### config.mk
export PLATFORM = asap7
export DESIGN_NAME = multi_cycle_control_unit
export DESIGN_NICKNAME = d
export VERILOG_FILES = /design/src/rtl/multi_cycle_control_unit.sv
export SDC_FILE = /design/constraint.sdc
export NUM_CORES = 1
export LEC_CHECK = 0
export ABC_AREA = 0
export BUFFER_PORTS_ARGS = -buffer_cell BUFx2_ASAP7_75t_R
export CORE_MARGIN = 1
export CORE_UTILIZATION = 49
export CORNER = BC
export DETAILED_ROUTE_END_ITERATION = 7
export PLACE_DENSITY_LB_ADDON = 0.12
export SETUP_SLACK_MARGIN = 40.0
export SYNTH_ARGS = -nofsm -noshare
export SYNTH_HDL_FRONTEND = slang
export SYNTH_SLANG_ARGS = --single-unit
### constraint.sdc
# times in ps, capacitances in fF
create_clock -name clk -period 214 [get_ports clk]
set_clock_uncertainty 10 [all_clocks]
set_input_delay 21.4 -clock clk [delete_from_list [all_inputs] [get_ports clk]]
set_output_delay 21.4 -clock clk [all_outputs]
set_load 0.5 [all_outputs]
### src/rtl/multi_cycle_control_unit.sv
// Multi-cycle RV32I control FSM: FETCH/DECODE/EXECUTE/MEM/WB sequencing with an internal IR.
// Optional macro ILLEGAL_TRAP_EN: unknown opcodes park the FSM in TRAP and raise illegal_instr.
module multi_cycle_control_unit #(
    parameter int unsigned FETCH_LAT = 1,
    parameter int unsigned ALUC_W    = 4,
    parameter logic [31:0] NOP_INSTR = 32'h00000013
) (
    input  logic              clk,
    input  logic              reset,
    input  logic [31:0]       instr_code,
    input  logic              d_ready,
    output logic              pc_en,
    output logic              ir_en,
    output logic [ALUC_W-1:0] alu_controls,
    output logic              aluSrcMuxSel,
    output logic [2:0]        RegWdataSel,
    output logic              reg_wr_en,
    output logic              d_wr_en,
    output logic              d_rd_en,
    output logic              branch,
    output logic              JAL,
    output logic              JALR,
    output logic              instr_done,
    output logic              illegal_instr
);

    typedef enum logic [2:0] {
        StFetch   = 3'd0,
        StDecode  = 3'd1,
        StExecute = 3'd2,
        StMem     = 3'd3,
        StWb      = 3'd4,
        StTrap    = 3'd5
    } state_e;

    localparam logic [6:0] OpR     = 7'b0110011;
    localparam logic [6:0] OpI     = 7'b0010011;
    localparam logic [6:0] OpLoad  = 7'b0000011;
    localparam logic [6:0] OpStore = 7'b0100011;
    localparam logic [6:0] OpBr    = 7'b1100011;
    localparam logic [6:0] OpLui   = 7'b0110111;
    localparam logic [6:0] OpAuipc = 7'b0010111;
    localparam logic [6:0] OpJal   = 7'b1101111;
    localparam logic [6:0] OpJalr  = 7'b1100111;

    localparam logic [3:0] LastCnt = 4'(FETCH_LAT - 1);

    state_e      state_q, state_d;
    logic [3:0]  cnt_q, cnt_d;
    logic [31:0] ir_q;

    logic [6:0] opcode;
    logic [2:0] funct3;
    logic       f7_5;
    logic [3:0] alu4;
    logic       legal, is_store, is_load, is_branch;

    assign opcode = ir_q[6:0];
    assign funct3 = ir_q[14:12];
    assign f7_5   = ir_q[30];

    logic unused_ir;
    assign unused_ir = ^{ir_q[31], ir_q[29:15], ir_q[11:7]};

    always_ff @(posedge clk or negedge reset) begin
        if (!reset) begin
            state_q <= StFetch;
            cnt_q   <= '0;
            ir_q    <= NOP_INSTR;
        end else begin
            state_q <= state_d;
            cnt_q   <= cnt_d;
            if (ir_en) ir_q <= instr_code;
        end
    end

    // Datapath selects follow the IR in every state; only strobes are state-qualified.
    always_comb begin
        alu4         = 4'd0;
        aluSrcMuxSel = 1'b0;
        RegWdataSel  = 3'd0;
        JAL          = 1'b0;
        JALR         = 1'b0;
        legal        = 1'b1;
        is_store     = 1'b0;
        is_load      = 1'b0;
        is_branch    = 1'b0;
        case (opcode)
            OpR:     alu4 = {f7_5, funct3};
            OpI: begin
                alu4         = {(funct3 == 3'b101) && f7_5, funct3};
                aluSrcMuxSel = 1'b1;
            end
            OpLoad: begin
                aluSrcMuxSel = 1'b1;
                RegWdataSel  = 3'd1;
                is_load      = 1'b1;
            end
            OpStore: begin
                aluSrcMuxSel = 1'b1;
                is_store     = 1'b1;
            end
            OpBr: begin
                alu4      = {1'b0, funct3};
                is_branch = 1'b1;
            end
            OpLui:   RegWdataSel = 3'd2;
            OpAuipc: RegWdataSel = 3'd3;
            OpJal: begin
                RegWdataSel = 3'd4;
                JAL         = 1'b1;
            end
            OpJalr: begin
                RegWdataSel  = 3'd4;
                JALR         = 1'b1;
                aluSrcMuxSel = 1'b1;
            end
            default: legal = 1'b0;
        endcase
    end

    assign alu_controls = ALUC_W'(alu4);

`ifdef ILLEGAL_TRAP_EN
    logic set_illegal, illegal_q;
`endif

    always_comb begin
        state_d   = state_q;
        cnt_d     = cnt_q;
        pc_en     = 1'b0;
        ir_en     = 1'b0;
        reg_wr_en = 1'b0;
        d_wr_en   = 1'b0;
        d_rd_en   = 1'b0;
        branch    = 1'b0;
`ifdef ILLEGAL_TRAP_EN
        set_illegal = 1'b0;
`endif
        case (state_q)
            StFetch: begin
                if (cnt_q == LastCnt) begin
                    ir_en   = 1'b1;
                    cnt_d   = 4'd0;
                    state_d = StDecode;
                end else begin
                    cnt_d = cnt_q + 4'd1;
                end
            end
            StDecode: begin
                if (!legal) begin
`ifdef ILLEGAL_TRAP_EN
                    set_illegal = 1'b1;
                    state_d     = StTrap;
`else
                    pc_en   = 1'b1;
                    state_d = StFetch;
`endif
                end else begin
                    state_d = StExecute;
                end
            end
            StExecute: begin
                if (is_branch) begin
                    branch  = 1'b1;
                    pc_en   = 1'b1;
                    state_d = StFetch;
                end else if (is_store || is_load) begin
                    state_d = StMem;
                end else begin
                    state_d = StWb;
                end
            end
            StMem: begin
                d_wr_en = is_store;
                d_rd_en = is_load;
                if (d_ready) begin
                    if (is_store) begin
                        pc_en   = 1'b1;
                        state_d = StFetch;
                    end else begin
                        state_d = StWb;
                    end
                end
            end
            StWb: begin
                reg_wr_en = 1'b1;
                pc_en     = 1'b1;
                state_d   = StFetch;
            end
            StTrap:  state_d = StTrap;
            default: state_d = StFetch;
        endcase
        instr_done = pc_en;
    end

`ifdef ILLEGAL_TRAP_EN
    always_ff @(posedge clk or negedge reset) begin
        if (!reset) illegal_q <= 1'b0;
        else if (set_illegal) illegal_q <= 1'b1;
    end
    assign illegal_instr = illegal_q;
`else
    assign illegal_instr = 1'b0;
`endif

endmodule

==> Yosys cells after proc, flatten, opt, wreduce, memory -nomap -nowiden <==
Index checks and enable logic that the tools add are counted.
W data, S select, Z words.
{ "totals": {"reg_bits": 38, "out_inout_bits": 18} }
{ "classes": {"add_sub_neg": 1, "n_eq_ne": 17, "mux": 28, "n_reduce_logical": 8} }
{ "op_table": {"columns": ["op", "n"], "rows": [
  ["$eq A7 B6 Y1 const B", 3],
  ["$eq A7 B7 Y1 const B", 3],
  ["$mux W1", 17],
  ["$mux W3", 5],
  ["$pmux W3 S5", 1],
  ["$eq A7 B5 Y1 const B", 2],
  ["$pmux W3 S4", 1],
  ["$pmux W4 S3", 1],
  ["$eq A3 B3 Y1 const B", 3],
  ["$reduce_or A9 Y1", 1],
  ["$eq A7 B2 Y1 const B", 1],
  ["$eq A3 B2 Y1 const B", 2],
  ["$add A4 B1 Y4 const B", 1],
  ["$logic_not A4 Y1", 1],
  ["$mux W4", 1],
  ["$ne A2 B2 Y1 const B", 2],
  ["$pmux W1 S4", 1],
  ["$reduce_or A4 Y1", 1],
  ["$eq A3 B1 Y1 const B", 1],
  ["$logic_not A3 Y1", 1],
  ["$mux W2", 1],
  ["$reduce_and A2 Y1", 1],
  ["$reduce_or A2 Y1", 1],
  ["$logic_and A1 B1 Y1", 1],
  ["$logic_or A1 B1 Y1", 1]
]} }

==> Depth between registers and ports, before layout <==
{ "depth": {"word_depth": 6, "depth_mapped": 6, "ltp_nobuf": 4} }

==> Least setup slack after synthesis <==
Ideal clock, no wire load.
{ "synth_path": {"kind": "register to output", "startpoint": "register ir_q[4]", "endpoint": "output pc_en", "arrival_ps": 155.2, "t_required_ps": 182.6, "setup_slack_ps": 27.4, "path_stages_with_launch": 6, "path_buffers": 1, "path_cell_list": "DFFASRHQNx1 AND3x1 AND3x4 AND3x2 AO221x1 BUFx2"} }
{ "synth_via": {"elab_chain_cells": 5, "elab_cells_between_ends": 18, "classes_between": "9 x eq/ne; 8 x mux; 1 x reduce/logical"} }
{ "synth_rtl": {"columns": ["element", "line", "rtl"], "rows": [
  ["start, declared", "50", "logic [31:0] ir_q;"],
  ["start signal, assigned", "73", "if (ir_en) ir_q <= instr_code;"],
  ["$eq A7 B7 Y1 (tied with other cells)", "88", "case (opcode)"],
  ["$reduce_or A9 Y1 (no line) / $mux W1 (equally long branches)", null, null],
  ["$mux W1 (on tied branches)", "88, 178", null],
  ["$mux W1 (on tied branches)", "151, 177", null],
  ["$pmux W1 S4 (*)", "140", "case (state_q)"],
  ["end, declared", "12", "output logic pc_en,"]
]} }
Every way passes the cells marked *; elsewhere a longest branch is shown, timed or not.

==> Worst setup path after layout <==
{ "layout_path": {"startpoint": "register ir_q[2]", "endpoint": "output pc_en"} }
Same word-level chain as after synthesis.

==> impl_metrics.csv <==
group,metric,value,unit
sta,setup_viol,3,
synth,post_synth.cell_area_avg,0.140,um^2
worst_setup_path,start_kind,"flop",
worst_setup_path,worstSetupPathType,"reg -> out",
detailed_routing,wire_per_inst,1.64,um
worst_setup_path,worst-endpoint-required,183,ps
layout,layout_commonest_cell,"BUFx2",
floorplanning,die_x,7.82,um
sta,fin_crit,222,ps
synth,synth_area,16.6,um^2
detailed_routing,vias_per_cell,5.95,
cts,clock_latency,34,ps
placed_design,port_buffers,30,
power_and_ir_drop,p_clk_share,47.1,%
floorplanning,row_count,21,
detailed_routing,vias,1578,
layout,layout_common_cells,"BUFx2, BUFx3, DFFASRHQNx1, TIEHIx1, NOR2x1",
global_routing,grt_usage,8.58,%
layout,stdcell_count,265,
power_and_ir_drop,seqPwrFrac,41.3,%
cts,path_clk_slew,24,ps
synth,ys_ff_latch,18,
sta,min_period_over_period,104,%
worst_setup_path,worst_setup_path_end_kind,"primary output",
sta,maxSlewViolCount,0,
power_and_ir_drop,internal_power,0.123,mW
worst_setup_path,cp_common_cell,"BUFx3",
sta,tns,-20.9,ps
placed_design,placedCellCount,205,
power_and_ir_drop,power.density,6360,nW/um^2
cts,tritoncts,"built",
layout,nets,259,
layout,drive_above_1_share,59.2,%
sta,holdWs,1.15,ps
cts,htree_num_levels,1,
worst_setup_path,critPathMaxFanout,3,
sta,timing.fmax,4510,MHz
detailed_routing,drt-initial-drc-count,0,
detailed_routing,drc,0,
global_routing,grt_max_degree,16,
layout,utilization,83.6,%
floorplanning,die_area,61.1,um^2
global_routing,grt_pass1_wl,651,um
power_and_ir_drop,power_frac_comb,11.7,%
power_and_ir_drop,swShare,29.5,%
power_and_ir_drop,p_total,0.174,mW
sta,fin_ws,-7.92,ps
global_routing,grt_overflow,0,
layout,finalInstanceArea,27.4,um^2
sta,worst_pin_slew,50.5,ps
layout,antennaDiodeCount,0,
worst_setup_path,r2r_cells,8,
sta,finalHoldViolCount,0,
worst_hold_path,min_path_type,"in -> reg",
cts,clk_path_buf_depth,2,
worst_setup_path,reg2reg_setup_slack,0.3,ps
cts,cts_made_buffers,3,
power_and_ir_drop,power.leakage,19.4,nW
synth,yosys_warnings,1,
layout,num-fill-cells,142,
placed_design,dp_hpwl,239,um
synth,synth_cell_type_count,32,
sta,grt_setup_unrepaired,"yes",
detailed_routing,wl,434,um
placed_design,place_ws,22.6,ps
placed_design,placed_cell_area,20.4,um^2
worst_setup_path,arrival,191,ps
cts,clkSinkCount,18,
worst_setup_path,critPathSlowestCell,"DFFASRHQNx1",
worst_hold_path,holdPathStages,3,
floorplanning,num_io_pins,53,
sta,slew_headroom,84.2,%
cts,cts_root_buffer,"BUFx2",
power_and_ir_drop,vdd_drop_max,6.03,mV
layout,area_growth,65.2,%
floorplanning,start_util,50.6,%
synth,seq_area_frac_synth,41.2,%
worst_setup_path,cp_cell_sequence,"BUFx3, AND2x2, AND5x2, AO21x1, AO221x1, BUFx3",
floorplanning,die_height,7.82,um
detailed_routing,drt_first_pass_iters,1,
worst_setup_path,cpPeakStageDelay,50,ps
run,cap_violations,0,
synth,syn_inst,118,
run_status,status,"finished with violations",
placed_design,finalWeightedCongestion,0.504,
power_and_ir_drop,p_sw,0.0515,mW
global_routing,first_global_vias,1470,
run_status,violations,"setup timing",
detailed_routing,ant_nets,0,
floorplanning,core,32.8,um^2
sequential cells by signal, indices dropped and copies added (netlist names):
register and flops:
state_q 3, ir_q 11, cnt_q 4
timing repair:
item	4_1_cts	5_1_grt
hold buffers	19	3
endpoints found under the hold margin	31	3
setup buffers	22	9
pin swaps	14	7
endpoints found under the setup margin	26	33
cloned	2	1
gates resized for setup	29	17
cells in the mapped netlist:
cell	number	area, um^2
AO21x1	6	0.525
AND3x2	1	0.102
AO22x1	1	0.131
BUFx12f	1	0.262
AND4x2	1	0.117
AND3x4	1	0.204
NOR2x1	18	1.57
TIEHIx1	1	0.0437
BUFx6f	1	0.146
AOI221x1	2	0.408
BUFx4f	2	0.233
AND4x1	2	0.204
AND5x1	1	0.117
DFFASRHQNx1	18	6.82
OR2x4	1	0.117
INVx1	10	0.437
XOR2x2	2	0.321
OR5x1	1	0.117
NAND3x1	1	0.160
AO221x1	3	0.437
TIELOx1	1	0.0437
AND3x1	11	0.962
OR3x1	5	0.437
OA21x2	3	0.306
OR2x2	1	0.0875
NAND2x1	1	0.0875
BUFx2	2	0.146
AOI21x1	1	0.117
OAI21x1	2	0.233
XNOR2x2	1	0.160
AND2x2	8	0.700
AO21x2	8	0.816
worst max-delay path: cells and delay by family (launching register included):
family	cells	cell delay [ps]
DFF	1	50
AOI/OAI and AO/OA	2	40
and+or+nand+nor	2	34
buffers and inverters	2	32
power groups by stage:
| stage | clock (mW) | combinational [mW] | sequential, mW |
|---|---|---|---|
| 3_3_place_gp | 0 | 0.0111 | 0.0744 |
| 3_5_place_dp | 0 | 0.0113 | 0.0744 |
| 4_1_cts | 0.0824 | 0.0189 | 0.0718 |
| 5_1_grt | 0.0866 | 0.0215 | 0.0719 |
| 2_1_floorplan | 0 | 0.00349 | 0.0744 |
| 6_report | 0.0820 | 0.0203 | 0.0718 |
worst paths after layout:
check / from / to
max: ir_q[2]$_DFFE_PN0P_ / pc_en
min: instr_code[6] / ir_q[6]$_DFFE_PN0P_
max reg2reg: ir_q[0]$_DFFE_PN1P_ / state_q[2]$_DFFE_PN0P_
min reg2reg: cnt_q[0]$_DFFE_PN0P_ / cnt_q[0]$_DFFE_PN0P_
max in group asynchronous: reset / ir_q[14]$_DFFE_PN0P_
min in group asynchronous: reset / ir_q[4]$_DFFE_PN1P_
cells by family after synthesis:
family | after synthesis | share of synthesized area [%]
AOI/OAI and AO/OA | 26 | 17.9
and+or+nand+nor | 53 | 30.1
xor gates and xnor gates | 3 | 2.90
other | 2 | 0.528
buffers and inverters | 16 | 7.39
DFF | 18 | 41.2
routing by layer:
layer	vias up	wire [um]	GRT usage, %
M5	0	17	3.24
M7	-	0	0
M4	27	33	2.50
M3	92	233	18.6
M2	866	149	17.5
M1	593	-	-
M6	0	0	0
area by class of cell:
| cell class | count | area (um^2) | share of cell area, % |
|---|---|---|---|
| multi-input combinational | 82 | 9.37 | 34.2 |
| timing repair buffer | 90 | 8.24 | 30.1 |
| sequential | 18 | 6.82 | 24.9 |
| tap | 42 | 1.22 | 4.47 |
| tie | 19 | 0.831 | 3.04 |
| inverter | 10 | 0.496 | 1.81 |
| clock buffer | 4 | 0.394 | 1.44 |
No activity file was read; power rests on OpenSTA's default activity.
